--- src/rtl/bin_to_bcd_seq.sv ---
// rtl/bin_to_bcd_seq.sv - sequential multi-channel binary-to-BCD converter (shared double-dabble engine)
//
// Converts CH unsigned WIDTH-bit channels into DIGITS packed BCD digits each,
// one channel at a time, through a single shift-and-add-3 engine.
//
// Parameters:
//   WIDTH  (>= 4)  binary width of each channel
//   DIGITS (>= 1)  BCD digits produced per channel
//   CH             number of channels
//
// Ports:
//   clk      in   rising-edge clock
//   rst      in   asynchronous active-high reset
//   start    in   conversion request, sampled only when idle
//   bin_in   in   CH*WIDTH, channel i at [i*WIDTH +: WIDTH]
//   busy     out  high while a conversion is in flight (including the done cycle)
//   done     out  one-cycle pulse when bcd_out/ovf hold fresh results
//   bcd_out  out  CH*DIGITS*4, channel i at [i*DIGITS*4 +: DIGITS*4], LS digit in low nibble
//   ovf      out  CH, bit i set when channel i >= 10^DIGITS (digits then saturate to 9s)
//
// Build option:
//   BCD_BLANK_EN  when defined, leading zero digits (never digit 0, never on
//                 overflow) are replaced by the blank code 4'hF at staging time.

module bin_to_bcd_seq #(
    parameter int WIDTH  = 6,
    parameter int DIGITS = 2,
    parameter int CH     = 3
) (
    input  logic                    clk,
    input  logic                    rst,
    input  logic                    start,
    input  logic [CH*WIDTH-1:0]     bin_in,
    output logic                    busy,
    output logic                    done,
    output logic [CH*DIGITS*4-1:0]  bcd_out,
    output logic [CH-1:0]           ovf
);

    // Digits needed to represent any WIDTH-bit value, and scratch layout:
    // BCD digits in the upper NI*4 bits, binary operand in the low WIDTH bits.
    localparam int NI   = (WIDTH + 2) / 3;
    localparam int SW   = NI * 4 + WIDTH;
    localparam int MAXD = (NI > DIGITS) ? NI : DIGITS;
    localparam int DW   = DIGITS * 4;
    localparam int IW   = (CH > 1) ? $clog2(CH) : 1;
    localparam int CW   = $clog2(WIDTH + 1);

    typedef enum logic [2:0] {
        S_IDLE,
        S_LOAD,
        S_SHIFT,
        S_STORE,
        S_DONE
    } state_t;

    state_t                 state_q, state_d;
    logic [CH*WIDTH-1:0]    hold_q, hold_d;
    logic [IW-1:0]          idx_q, idx_d;
    logic [CW-1:0]          cnt_q, cnt_d;
    logic [SW-1:0]          scratch_q, scratch_d;
    logic [CH*DW-1:0]       stage_q, stage_d;
    logic [CH-1:0]          stage_ovf_q, stage_ovf_d;
    logic [CH*DW-1:0]       bcd_out_q, bcd_out_d;
    logic [CH-1:0]          ovf_q, ovf_d;
    logic                   busy_q, busy_d;
    logic                   done_q, done_d;

    logic [WIDTH-1:0]       sel_bin;
    logic [SW-1:0]          adj;
    logic [MAXD*4-1:0]      ext;
    logic                   ovf_c;
    logic [DW-1:0]          staged;
`ifdef BCD_BLANK_EN
    logic                   seen_nz;
`endif

    always_comb begin
        state_d     = state_q;
        hold_d      = hold_q;
        idx_d       = idx_q;
        cnt_d       = cnt_q;
        scratch_d   = scratch_q;
        stage_d     = stage_q;
        stage_ovf_d = stage_ovf_q;
        bcd_out_d   = bcd_out_q;
        ovf_d       = ovf_q;

        sel_bin = hold_q[int'(idx_q)*WIDTH +: WIDTH];

        // Add-3 correction on every BCD digit that would reach >= 10 after the shift.
        adj = scratch_q;
        for (int d = 0; d < NI; d++) begin
            if (scratch_q[WIDTH+d*4 +: 4] >= 4'd5)
                adj[WIDTH+d*4 +: 4] = scratch_q[WIDTH+d*4 +: 4] + 4'd3;
        end

        // Zero-extended digit view so DIGITS > NI simply reads leading zeros.
        ext = (MAXD*4)'(scratch_q[SW-1:WIDTH]);

        ovf_c = 1'b0;
        for (int d = DIGITS; d < MAXD; d++) begin
            if (ext[d*4 +: 4] != 4'd0)
                ovf_c = 1'b1;
        end

        for (int d = 0; d < DIGITS; d++)
            staged[d*4 +: 4] = ovf_c ? 4'h9 : ext[d*4 +: 4];

`ifdef BCD_BLANK_EN
        // Walk from the top digit down, blanking zeros until the first nonzero digit.
        seen_nz = 1'b0;
        if (!ovf_c) begin
            for (int d = DIGITS - 1; d >= 1; d--) begin
                if (staged[d*4 +: 4] != 4'd0)
                    seen_nz = 1'b1;
                else if (!seen_nz)
                    staged[d*4 +: 4] = 4'hF;
            end
        end
`endif

        case (state_q)
            S_IDLE: begin
                if (start) begin
                    hold_d  = bin_in;
                    idx_d   = '0;
                    state_d = S_LOAD;
                end
            end
            S_LOAD: begin
                scratch_d = SW'(sel_bin);
                cnt_d     = '0;
                state_d   = S_SHIFT;
            end
            S_SHIFT: begin
                scratch_d = {adj[SW-2:0], 1'b0};
                cnt_d     = cnt_q + CW'(1);
                if (cnt_q == CW'(WIDTH - 1))
                    state_d = S_STORE;
            end
            S_STORE: begin
                stage_d[int'(idx_q)*DW +: DW] = staged;
                stage_ovf_d[idx_q]            = ovf_c;
                if (idx_q == IW'(CH - 1)) begin
                    state_d = S_DONE;
                end else begin
                    idx_d   = idx_q + IW'(1);
                    state_d = S_LOAD;
                end
            end
            S_DONE: begin
                state_d = S_IDLE;
            end
            default: begin
                state_d = S_IDLE;
            end
        endcase

        // Outputs update all at once, from the staging buffer including the
        // channel being written on this same edge.
        if (state_d == S_DONE) begin
            bcd_out_d = stage_d;
            ovf_d     = stage_ovf_d;
        end

        busy_d = (state_d != S_IDLE);
        done_d = (state_d == S_DONE);
    end

    always_ff @(posedge clk or posedge rst) begin
        if (rst) begin
            state_q     <= S_IDLE;
            hold_q      <= '0;
            idx_q       <= '0;
            cnt_q       <= '0;
            scratch_q   <= '0;
            stage_q     <= '0;
            stage_ovf_q <= '0;
            bcd_out_q   <= '0;
            ovf_q       <= '0;
            busy_q      <= 1'b0;
            done_q      <= 1'b0;
        end else begin
            state_q     <= state_d;
            hold_q      <= hold_d;
            idx_q       <= idx_d;
            cnt_q       <= cnt_d;
            scratch_q   <= scratch_d;
            stage_q     <= stage_d;
            stage_ovf_q <= stage_ovf_d;
            bcd_out_q   <= bcd_out_d;
            ovf_q       <= ovf_d;
            busy_q      <= busy_d;
            done_q      <= done_d;
        end
    end

    assign busy    = busy_q;
    assign done    = done_q;
    assign bcd_out = bcd_out_q;
    assign ovf     = ovf_q;

endmodule
--- config.mk ---
export PLATFORM = ihp-sg13g2
export DESIGN_NAME = bin_to_bcd_seq
export DESIGN_NICKNAME = d
export VERILOG_FILES = /design/src/rtl/bin_to_bcd_seq.sv
export SDC_FILE = /design/constraint.sdc
export NUM_CORES = 1
export LEC_CHECK = 0
export ABC_AREA = 1
export BUFFER_PORTS_ARGS = -buffer_cell sg13g2_buf_1
export CORE_MARGIN = 20
export CORE_UTILIZATION = 40
export DETAILED_ROUTE_END_ITERATION = 7
export PLACE_DENSITY_LB_ADDON = 0.25
export SYNTH_ARGS = -nofsm -noshare
export SYNTH_HDL_FRONTEND = slang
export SYNTH_SLANG_ARGS = --single-unit
--- constraint.sdc ---
create_clock -name clk -period 4.5 [get_ports clk]
set_input_delay 0 -clock clk [delete_from_list [all_inputs] [get_ports clk]]
set_output_delay 0 -clock clk [all_outputs]
set_load 0.01 [all_outputs]
==> run metrics, run 1 <==
most frequent cells after synthesis=86 x sg13g2_dfrbpq_1, 46 x sg13g2_inv_1, 46 x sg13g2_nand2_1, 34 x sg13g2_a21oi_1, 32 x sg13g2_o21ai_1; ratio of cells with drive above 1 in the final layout=5.54%; Post-Layout Inst Area=7680 sq um; fmax=750 MHz; Worst Max-Slew Pin Slew=0.314 ns; count of distinct cell types in the synthesized netlist=20; Post-Route Skew=0.00417 ns; Post-Syn Area per Cell=19.1 sq um; Synth top area share=64.6%; run status=finished, violations left; library cell occupying the most area in the post-synthesis netlist=sg13g2_dfrbpq_1; H-tree levels=4; DRC viols=0; start of the worst register-to-register path=idx_q[1]; Max Transition Viols Final=0; Synthesized Nets=362; violated checks=max-fanout violations; Max Cap Viol=0; Data required, critical path=4.70 ns; CTS tree=done; wire length of the first global-routing pass=16600 microns; CP Launch Point=idx_q[1]; shortest clock period the worst path allows after layout=1.33 ns; Primary FF master, synth=sg13g2_dfrbpq_1; Site Rows=33; half-perimeter wire length after detailed placement=7810 microns; Routed Antenna Nets=0; placement-stage cell area=6940 sq um; vertical die dimension=168 microns; Inserted Diodes=0; overall routed net length=10300 microns; RSZ-0062 raised after global routing=false; per-cell routed wire length=22.9 microns; CTS Root Cell=sg13g2_buf_4; Hold Path Class=in2async; Clock Tree Buf Depth=2; number of primary I/O pins=50; layout filler cell count=919; number of clock sinks=86; category of the worst setup path capture point=flop; DIE AREA=28100 sq um; cells on worst reg2reg path=8; starting utilization of the core area=41.1%; reported leakage power=0.552 uW; register bit count reported by yosys=86; hold_ws=0.0570 ns; aggregate global routing overflow=0; PortBufs=49; worst voltage drop across the vdd grid=9.49 mV; startpoint class of the critical path=flop; Setup Buffers After CTS=0; antenna violations before repair=0; total routing usage reported by global routing=5.20%; arrival time reported for the critical path endpoint=1.53 ns; worst-path maximum fanout=8; Detailed Routing Iterations Pass 1=4; Sum Neg Setup Slack=0 ns; routed via count=2462; via count of the first global-routing pass=2628; crit share post-route=29.6%; Gates resized, CTS repair=0; post-synthesis sequential area ratio=64.6%; most repeated cell in the gate-level netlist after synthesis=sg13g2_dfrbpq_1; Slew headroom=87.5%; area of the core=15900 sq um; horizontal extent of the die=168 microns; type of the setup path with the least slack=reg2reg; Finish-stage setup viols=0; Tap Count=0; Mapped Area=6520 sq um; top area cells in the synthesized netlist=sg13g2_dfrbpq_1 65%, sg13g2_mux2_1 6.4%, sg13g2_nand2_1 5.1%; power per cell area=318 nW/um^2; Post-layout nets=464; pin count of the biggest net entering global routing=17; number of cells produced by synthesis=341; Yosys Warn Count=1; DR iter-0 viols=66; number of vias per cell after detailed routing=5.46; synthesis-to-layout area growth=17.8%; Final Hold Vio Count=0; latest clock arrival within the worst-skew pair=0.33 ns; Clock Pin Slew Worst Setup and Hold Paths=0.04 ns; pins over their fanout limit=1; TritonCTS buffer count=17; weighted congestion reported at the end of routability-driven placement=0.504
[cells in the final DEF (no fill, tap or decap)]
master                count
sg13g2_dfrbpq_1          86
sg13g2_buf_1             78
sg13g2_inv_1             56
sg13g2_nand2_1           46
sg13g2_a21oi_1           34
sg13g2_o21ai_1           32
sg13g2_nor2_1            29
sg13g2_mux2_1            23
sg13g2_dlygate4sd3_1     18
sg13g2_buf_8             16
sg13g2_nand3_1            8
sg13g2_nor2b_1            6
sg13g2_a221oi_1           5
sg13g2_nor2_2             4
sg13g2_nand2_2            3
sg13g2_nand3b_1           2
sg13g2_xnor2_1            2
sg13g2_inv_2              1
sg13g2_nand4_1            1
sg13g2_buf_4              1
[through the flow]
step	util, %	power (uW)	worst slack (ns)	cells
floorplan	-	1830	2.80	341
global placement	43.7	1970	3.07	406
detailed placement	43.7	1980	3.01	406
CTS	48.4	2460	3.15	451
global route	48.4	2570	3.03	451
finish	48.4	2440	3.17	451
[final cells by class]
| type | instances | area (sq um) | share of cell area, % |
|---|---|---|---|
| clock buffer | 17 | 392 | 5.10 |
| sequential | 86 | 4210 | 54.9 |
| inverter | 47 | 258 | 3.36 |
| clock inverter | 10 | 54.4 | 0.709 |
| multi-input combinational | 195 | 1900 | 24.8 |
| timing repair buffer | 96 | 860 | 11.2 |
[timing repair]
item / in CTS / in global routing
hold endpoints to repair: 18 / 0
hold buffers: 18 / 0
setup endpoints to repair: 0 / 0
[where the power goes]
group	switching [uW]	total (uW)	internal (uW)
combinational	278	487	209
sequential	85.9	1480	1400
clock	195	470	275
[cell families (layout without fill, tap and decap cells)]
| family | count (synthesis) | count (layout) | synth area share, % |
|---|---|---|---|
| and+or+nand+nor | 99 | 99 | 12.0 |
| AOI/OAI and AO/OA | 71 | 71 | 10.3 |
| xor gates and xnor gates | 2 | 2 | 0.445 |
| buffers and inverters | 60 | 170 | 6.23 |
| muxes | 23 | 23 | 6.40 |
| DFF | 86 | 86 | 64.6 |
[state kept, by name (all words and copies together), names as in the netlist]
| register | count |
|---|---|
| stage_ovf_q | 2 |
| idx_q | 2 |
| busy | 1 |
| state_q | 2 |
| cnt_q | 3 |
| scratch_q | 14 |
| done | 1 |
| stage_q | 16 |
| bcd_out | 24 |
| hold_q | 18 |
| ovf | 3 |
[worst max-delay path, cell delays in order (launching register included)]
cell and delay [ns]:
sg13g2_dfrbpq_1 0.21, sg13g2_inv_1 0.06, sg13g2_nor2_1 0.12, sg13g2_inv_2 0.11, sg13g2_nor2_2 0.13, sg13g2_buf_1 0.22
sg13g2_buf_1 0.21, sg13g2_nand2_1 0.08, sg13g2_o21ai_1 0.05
[final timing paths]
| path | endpoint | slack [ns] |
|---|---|---|
| min in group clk | hold_q[17] | 0.06 |
| min | ovf[0] | 0.06 |
| max in group asynchronous | stage_q[7] | 3.38 |
| min reg2reg | ovf[2] | 0.27 |
| max reg2reg | bcd_out[20] | 3.17 |
| max | bcd_out[20] | 3.17 |
[routing by layer]
layer	track usage [%]	share of wire [%]	vias up	wire, microns
Metal1	-	-	1394	-
Metal2	12.8	55	1047	5640
Metal3	8.50	45	21	4610
Metal4	0	0.58	0	60
Metal5	0	0	-	0
Note: power is estimated with default switching activity, not from simulation.
==> run 2, diff against run 1 <==
Clock period 4.5 ns to 1.29 ns, I/O delays scaled along.
==> run 2 against run 1 <==
Against the previous run:
- the run still ends with max-fanout violations unresolved
- core utilization grew 0.86 points
- global-route usage grew 0.19 points
- cell count grew 2.7%
- sequential share of layout area shrank 0.96 points
- combinational power grew to 3.6 times the previous value
- sequential power grew to 3.5 times the previous value
- critical endpoint is now bcd_out[6]
- largest cell class unchanged
- clock skew grew 0.00054 ns
- critical path type unchanged
- design area grew 1.8%
==> run metrics, run 2 (synthesis results as in run 1) <==
type of the setup path with the least slack=reg2reg (unchanged); Post-layout nets=476 (was 464); Clock Tree Buf Depth=2 (unchanged); DR iter-0 viols=52 (was 66); half-perimeter wire length after detailed placement=8000 microns (was 7810 microns); number of primary I/O pins=50 (unchanged); routed via count=2584 (was 2462); antenna violations before repair=0 (unchanged); max reg flops=24 (unchanged); ratio of cells with drive above 1 in the final layout=7.56% (was 5.54%); Max Cap Viol=0 (unchanged); category of the worst setup path capture point=flop (unchanged); reported leakage power=0.548 uW (was 0.552 uW); number of vias per cell after detailed routing=5.58 (was 5.46); RSZ-0062 raised after global routing=false (unchanged); Post-Route Skew=0.00471 ns (was 0.00417 ns); CTS Root Cell=sg13g2_buf_4 (unchanged); vertical die dimension=168 microns (unchanged); Finish-stage setup viols=0 (unchanged); Metal2 layer wirelength in the final routing=5580 microns (was 5640 microns); shortest clock period the worst path allows after layout=1.15 ns (was 1.33 ns); Tap Count=0 (unchanged); minimum setup slack among reg-to-reg paths=0.14 ns (was 3.17 ns); synthesis-to-layout area growth=19.8% (was 17.8%); Hold Crit Endpoint=hold_q[12]; Data required, critical path=1.50 ns (was 4.70 ns); power per cell area=1100 nW/um^2 (was 318 nW/um^2); CTS tree=done (unchanged); PortBufs=49 (unchanged); crit share post-route=89.3% (was 29.6%); Pwr Total=8580 uW (was 2440 uW); arrival time reported for the critical path endpoint=1.37 ns (was 1.53 ns); Metal3 WL=4960 microns (was 4610 microns); DIE AREA=28100 sq um (unchanged); overall routed net length=10600 microns (was 10300 microns); most common cell after layout, fill and taps aside=sg13g2_dfrbpq_1 (unchanged); wire length of the first global-routing pass=17200 microns (was 16600 microns); TritonCTS buffer count=17 (unchanged); worst-path maximum fanout=8 (unchanged); Routed Antenna Nets=0 (unchanged); Sum Neg Setup Slack=0 ns (unchanged); pins over their fanout limit=1 (unchanged); startpoint class of the critical path=flop (unchanged); aggregate global routing overflow=0 (unchanged); slowest stage delay, CP=0.21 ns (was 0.22 ns); Detailed Routing Iterations Pass 1=4 (unchanged); run status=finished, violations left (unchanged); Worst path most repeated cell=sg13g2_nor2_2 (was sg13g2_buf_1); Site Rows=33 (unchanged); H-tree levels=4 (unchanged); count of non-filler cells in the finished layout=463 (was 451); number of clock sinks=86 (unchanged); via count of the first global-routing pass=2748 (was 2628); Max Transition Viols Final=0 (unchanged); weighted congestion reported at the end of routability-driven placement=0.512 (was 0.504); worst reg2reg endpoint=bcd_out[6] (was bcd_out[20]); Worst Max-Slew Pin Slew=0.270 ns (was 0.314 ns); Slew headroom=89.2% (was 87.5%); Clock Pin Slew Worst Setup and Hold Paths=0.04 ns (about the same); fmax=868 MHz (was 750 MHz); pin count of the biggest net entering global routing=17 (unchanged); placed cells=414 (was 406); Final Hold Vio Count=0 (unchanged); starting utilization of the core area=41.1% (unchanged); per-cell routed wire length=23.0 microns (was 22.9 microns); Inserted Diodes=0 (unchanged); violated checks=max-fanout violations (unchanged); Metal4 routed wirelength=83 microns (was 60 microns); cells on worst reg2reg path=7 (was 8); area of the core=15900 sq um (unchanged); cell chain of the critical path=nand2_2 -> nor2_2 -> inv_1 -> nor2_2 -> buf_2 -> buf_1 -> mux2_1 (was inv_1 -> nor2_1 -> inv_2 -> nor2_2 -> buf_1 -> buf_1 -> nand2_1 -> o21ai_1); start point of the worst min-delay path=start; latest clock arrival within the worst-skew pair=0.33 ns (about the same); DRC viols=0 (unchanged); cell count of the worst hold path=4; top library cells by usage in the layout, fill and taps aside=86 x sg13g2_dfrbpq_1, 81 x sg13g2_buf_1, 55 x sg13g2_inv_1 (was 86 x sg13g2_dfrbpq_1, 78 x sg13g2_buf_1, 56 x sg13g2_inv_1); worst voltage drop across the vdd grid=9.56 mV (was 9.49 mV); Hold Path Class=in2reg (was in2async); total routing usage reported by global routing=5.39% (was 5.20%); horizontal extent of the die=168 microns (unchanged); slowest stage cell, crit path=sg13g2_dfrbpq_1 (was sg13g2_buf_1); start of the worst register-to-register path=state_q[1] (was idx_q[1])
run 2: area by class of cell:
cell class | instances | area, sq um
Fill cell | 901 | 8050
Sequential cell | 86 | 4210
Multi-Input combinational cell | 195 | 1910
Timing Repair Buffer | 108 | 991
Clock buffer | 17 | 392
Inverter | 47 | 259
Clock inverter | 10 | 54.4
run 2: per-layer routing:
layer,track usage [%],share of wire [%]
Metal2,13.4,53
Metal5,0,0
Metal3,8.67,47
Metal4,0,0.78
run 2: power by group:
group	switching, uW	internal, uW
clock	675	957
combinational	987	773
sequential	313	4870
run 2: worst max-delay path by stage:
stage / depth (start not counted) / start / end / slack [ns]
floorplan: 1 / rst / bcd_out[0] / 0.33
global placement: 6 / idx_q[1] / bcd_out[5] / 0.15
detailed placement: 8 / idx_q[1] / ovf[0] / 0.06
CTS: 8 / idx_q[1] / ovf[0] / 0.05
global route: 9 / state_q[1] / bcd_out[16] / 0.05
finish: 7 / state_q[1] / bcd_out[6] / 0.14
run 2: through the flow:
step           worst slack, ns  area, sq um  hold slack [ns]  util, %
6_report                 0.138         7810           0.0843     49.3
3_5_place_dp            0.0602         7030            0.191     44.3
5_1_grt                 0.0474         7810           0.0755     49.3
4_1_cts                 0.0503         7790           0.0767     49.1
3_3_place_gp             0.146         7030            0.190     44.3
2_1_floorplan            0.332         6520            0.131        -
run 2: critical path, delay by kind of cell, from the launching register on:
kind          cells  cell delay, ns
buf+inv           3            0.35
simple gates      3            0.29
flops             1            0.21
mux               1            0.19
run 2: what timing repair did:
action / in CTS / in global routing
endpoints found under the setup margin: 0 / 6
endpoints found under the hold margin: 19 / 0
gates resized for setup: 0 / 1
setup buffers: 0 / 3
hold buffers: 19 / 0
==> run 3, diff against run 2 <==
Settings changed: ABC_AREA 1 to default.
Clock period 1.29 ns to 1.2 ns, I/O delays scaled along.
==> run 3 against run 2 <==
Against the previous run:
- the run still ends with max-fanout violations unresolved
- non-clock buffer count is the same
- combinational power is 9.7% higher
- wire length is 3.8% lower
- fmax up 4.3%
- core utilization decreased by 0.22 points
- power is 7.0% higher
- setup slack worse by 0.043 ns
- register-to-register slack got worse by 0.04 ns
- clock-buffer cell count unchanged
- design area rose by 0.67%
- hold slack worse by 0.050 ns
- cell count is 15% lower
==> run metrics, run 3 <==
antenna violations before repair=0 (unchanged); FF/Latch Area=4210 sq um (unchanged); area used by multi-input combinational logic=2150 sq um (was 1910 sq um); CTS tree=done (unchanged); H-tree levels=4 (unchanged); number of cells produced by synthesis=276 (was 341); Global Route Metal2 Usage=12.6% (was 13.4%); Detailed Routing Iterations Pass 1=4 (unchanged); Data required, critical path=1.42 ns (was 1.50 ns); Sum Neg Setup Slack=0 ns (unchanged); number of primary I/O pins=50 (unchanged); start of the worst register-to-register path=done (was state_q[1]); Finish-stage setup viols=0 (unchanged); power per cell area=1170 nW/um^2 (was 1100 nW/um^2); hold_ws=0.0344 ns (was 0.0843 ns); Core Util, Final=49.0% (was 49.3%); Synth top area share=63.3% (was 64.6%); aggregate global routing overflow=0 (unchanged); pin count of the biggest net entering global routing=17 (unchanged); synthesized-area fraction occupied by ao, oa, aoi and oai cells=6.07% (was 10.3%); Routed Antenna Nets=0 (unchanged); most repeated cell in the gate-level netlist after synthesis=sg13g2_dfrbpq_1 (unchanged); DRC viols=0 (unchanged); RSZ-0062 raised after global routing=false (unchanged); max reg flops=24 (unchanged); Post-Route Skew=0.00532 ns (was 0.00471 ns); Clock Pin Slew Worst Setup and Hold Paths=0.04 ns (about the same); DR iter-0 viols=111 (was 52); multiplexer area fraction after synthesis=18.5% (was 6.40%); Post-layout nets=405 (was 476); Final Hold Vio Count=0 (unchanged); Inserted Diodes=0 (unchanged); worst voltage drop across the vdd grid=10.5 mV (was 9.56 mV); weighted congestion reported at the end of routability-driven placement=0.515 (was 0.512); worst-path maximum fanout=8 (unchanged); Max Transition Viols Final=0 (unchanged); post-synthesis share of cell area spent on xor and xnor gates=0.654% (was 0.445%); count of distinct cell types in the synthesized netlist=27 (was 20); CTS Root Cell=sg13g2_buf_4 (unchanged); Post-Syn Area per Cell=24.1 sq um (was 19.1 sq um); Worst Max-Slew Pin Slew=0.240 ns (was 0.270 ns); category of the worst setup path capture point=flop (unchanged); Primary FF master, synth=sg13g2_dfrbpq_1 (unchanged); Hold Path Class=in2async (was in2reg); register bit count reported by yosys=86 (unchanged); Mapped Area=6660 sq um (was 6520 sq um); cell chain of the critical path=nor2b_2 -> nand2_2 -> nor3_1 -> buf_2 -> mux2_1 (was nand2_2 -> nor2_2 -> inv_1 -> nor2_2 -> buf_2 -> buf_1 -> mux2_1); arrival time reported for the critical path endpoint=1.32 ns (was 1.37 ns); busiest grt layer=Metal2 (unchanged); DIE AREA=28600 sq um (was 28100 sq um); violated checks=max-fanout violations (unchanged); post-synthesis sequential area ratio=63.3% (was 64.6%); top library cells by usage in the layout, fill and taps aside=86 x sg13g2_dfrbpq_1, 78 x sg13g2_buf_1, 68 x sg13g2_mux2_1 (was 86 x sg13g2_dfrbpq_1, 81 x sg13g2_buf_1, 55 x sg13g2_inv_1); half-perimeter wire length after detailed placement=7530 microns (was 8000 microns); fmax=905 MHz (was 868 MHz); Tap Count=0 (unchanged); horizontal extent of the die=169 microns (was 168 microns); Max Cap Viol=0 (unchanged); pre-CTS WS=0.0961 ns (was 0.0602 ns); vertical die dimension=169 microns (was 168 microns); Simple-Gate Fraction of Synth Area=6.98% (was 12.0%); most common cell after layout, fill and taps aside=sg13g2_dfrbpq_1 (unchanged); per-cell routed wire length=26.1 microns (was 23.0 microns); Pwr Total=9180 uW (was 8580 uW); starting utilization of the core area=41.5% (was 41.1%); run status=finished, violations left (unchanged); area of the core=16000 sq um (was 15900 sq um); Yosys Warn Count=1 (unchanged); total routing usage reported by global routing=5.12% (was 5.39%); Metal3 usage=8.37% (was 8.67%); latest clock arrival within the worst-skew pair=0.34 ns (was 0.33 ns); number of vias per cell after detailed routing=5.82 (was 5.58); number of clock sinks=86 (unchanged); Slew headroom=90.4% (was 89.2%); TritonCTS buffer count=17 (unchanged); dominant combinational cell family by area after synthesis=multiplexers (was simple AND/OR/NAND/NOR gates); pins over their fanout limit=1 (unchanged); Clock Tree Buf Depth=2 (unchanged); most frequent cells after synthesis=86 x sg13g2_dfrbpq_1, 68 x sg13g2_mux2_1, 17 x sg13g2_a22oi_1, 13 x sg13g2_nor2_1, 12 x sg13g2_o21ai_1 (was 86 x sg13g2_dfrbpq_1, 46 x sg13g2_inv_1, 46 x sg13g2_nand2_1, 34 x sg13g2_a21oi_1, 32 x sg13g2_o21ai_1); startpoint class of the critical path=flop (unchanged); synthesis-to-layout area growth=18.1% (was 19.8%); slowest stage cell, crit path=sg13g2_dfrbpq_1 (unchanged); slowest stage delay, CP=0.23 ns (was 0.21 ns); CP Launch Point=done (was state_q[1]); layout filler cell count=893 (was 901); reported leakage power=0.562 uW (was 0.548 uW); ratio of cells with drive above 1 in the final layout=8.67% (was 7.56%); routed via count=2281 (was 2584); Global Route Metal4 Usage=0% (unchanged); PortBufs=49 (unchanged); crit share post-route=92.0% (was 89.3%); final worst-path setup slack=0.0955 ns (was 0.138 ns); shortest clock period the worst path allows after layout=1.10 ns (was 1.15 ns); overall routed net length=10200 microns (was 10600 microns); via count of the first global-routing pass=2547 (was 2748); Synthesized Nets=297 (was 362); wire length of the first global-routing pass=16300 microns (was 17200 microns); Site Rows=33 (unchanged); type of the setup path with the least slack=reg2reg (unchanged); library cell occupying the most area in the post-synthesis netlist=sg13g2_dfrbpq_1 (unchanged); top area cells in the synthesized netlist=sg13g2_dfrbpq_1 63%, sg13g2_mux2_1 19%, sg13g2_a22oi_1 2.8% (was sg13g2_dfrbpq_1 65%, sg13g2_mux2_1 6.4%, sg13g2_nand2_1 5.1%)
run 3: changes by cell type in the layout (fill, tap and decap cells not counted), moves of 5 or more:
| cell | delta |
|---|---|
| sg13g2_mux2_1 | +45 |
| sg13g2_nand2_1 | -37 |
| sg13g2_inv_1 | -36 |
| sg13g2_a21oi_1 | -34 |
| sg13g2_o21ai_1 | -20 |
| sg13g2_a22oi_1 | +17 |
| sg13g2_nor2_1 | -15 |
| sg13g2_nand3_1 | -8 |
| sg13g2_or2_1 | +8 |
| sg13g2_nand2b_1 | +5 |
run 3: final cells by class:
| cell class | instances | share of cell area [%] |
|---|---|---|
| clock buffer | 17 | 4.98 |
| clock inverter | 10 | 0.692 |
| inverter | 10 | 0.715 |
| multi-input combinational | 161 | 27.3 |
| sequential | 86 | 53.6 |
| timing repair buffer | 108 | 12.8 |
run 3: through the flow:
| stage | cells | area, sq um |
|---|---|---|
| floorplan | 276 | 6660 |
| global placement | 346 | 7110 |
| detailed placement | 346 | 7110 |
| CTS | 392 | 7870 |
| global route | 392 | 7870 |
| finish | 392 | 7870 |
run 3: critical path: cells and delay by family (launching register included):
| family | cells | cell delay, ns |
|---|---|---|
| buf+inv | 1 | 0.20 |
| flops | 1 | 0.23 |
| mux | 1 | 0.18 |
| simple gates | 3 | 0.39 |
run 3: report_power, final:
| group | switching (uW) | internal, uW | total [uW] |
|---|---|---|---|
| sequential | 393 | 5100 | 5490 |
| combinational | 871 | 1060 | 1930 |
| clock | 728 | 1030 | 1760 |
| total | 1990 | 7190 | 9180 |
run 3: logic make-up (layout without fill, tap and decap cells):
group,Yosys count,in the layout
buffers and inverters,29,145
AOI/OAI and AO/OA,37,37
DFF,86,86
muxes,68,68
xor gates and xnor gates,3,3
and+or+nand+nor,53,53
run 3: repair_timing:
item                                   4_1_cts  5_1_grt
endpoints found under the hold margin       19        0
setup endpoints to repair                    0        1
hold buffers                                19        0
setup buffers                                0        0
resized for setup                            0        1
run 3: final timing paths:
kind	end	slack, ns	cells after the start
min in group clk	hold_q[3]	0.21	3
min	ovf[0]	0.03	3
max reg2reg	stage_q[2]	0.1	5
max in group asynchronous	hold_q[1]	0.83	4
min reg2reg	ovf[2]	0.28	1
max	stage_q[2]	0.1	5
run 3: metal layers:
metal | up-vias | wire [microns]
Metal5 | - | 4
Metal4 | 2 | 41
Metal3 | 16 | 4620
Metal2 | 1000 | 5550
Metal1 | 1263 | -
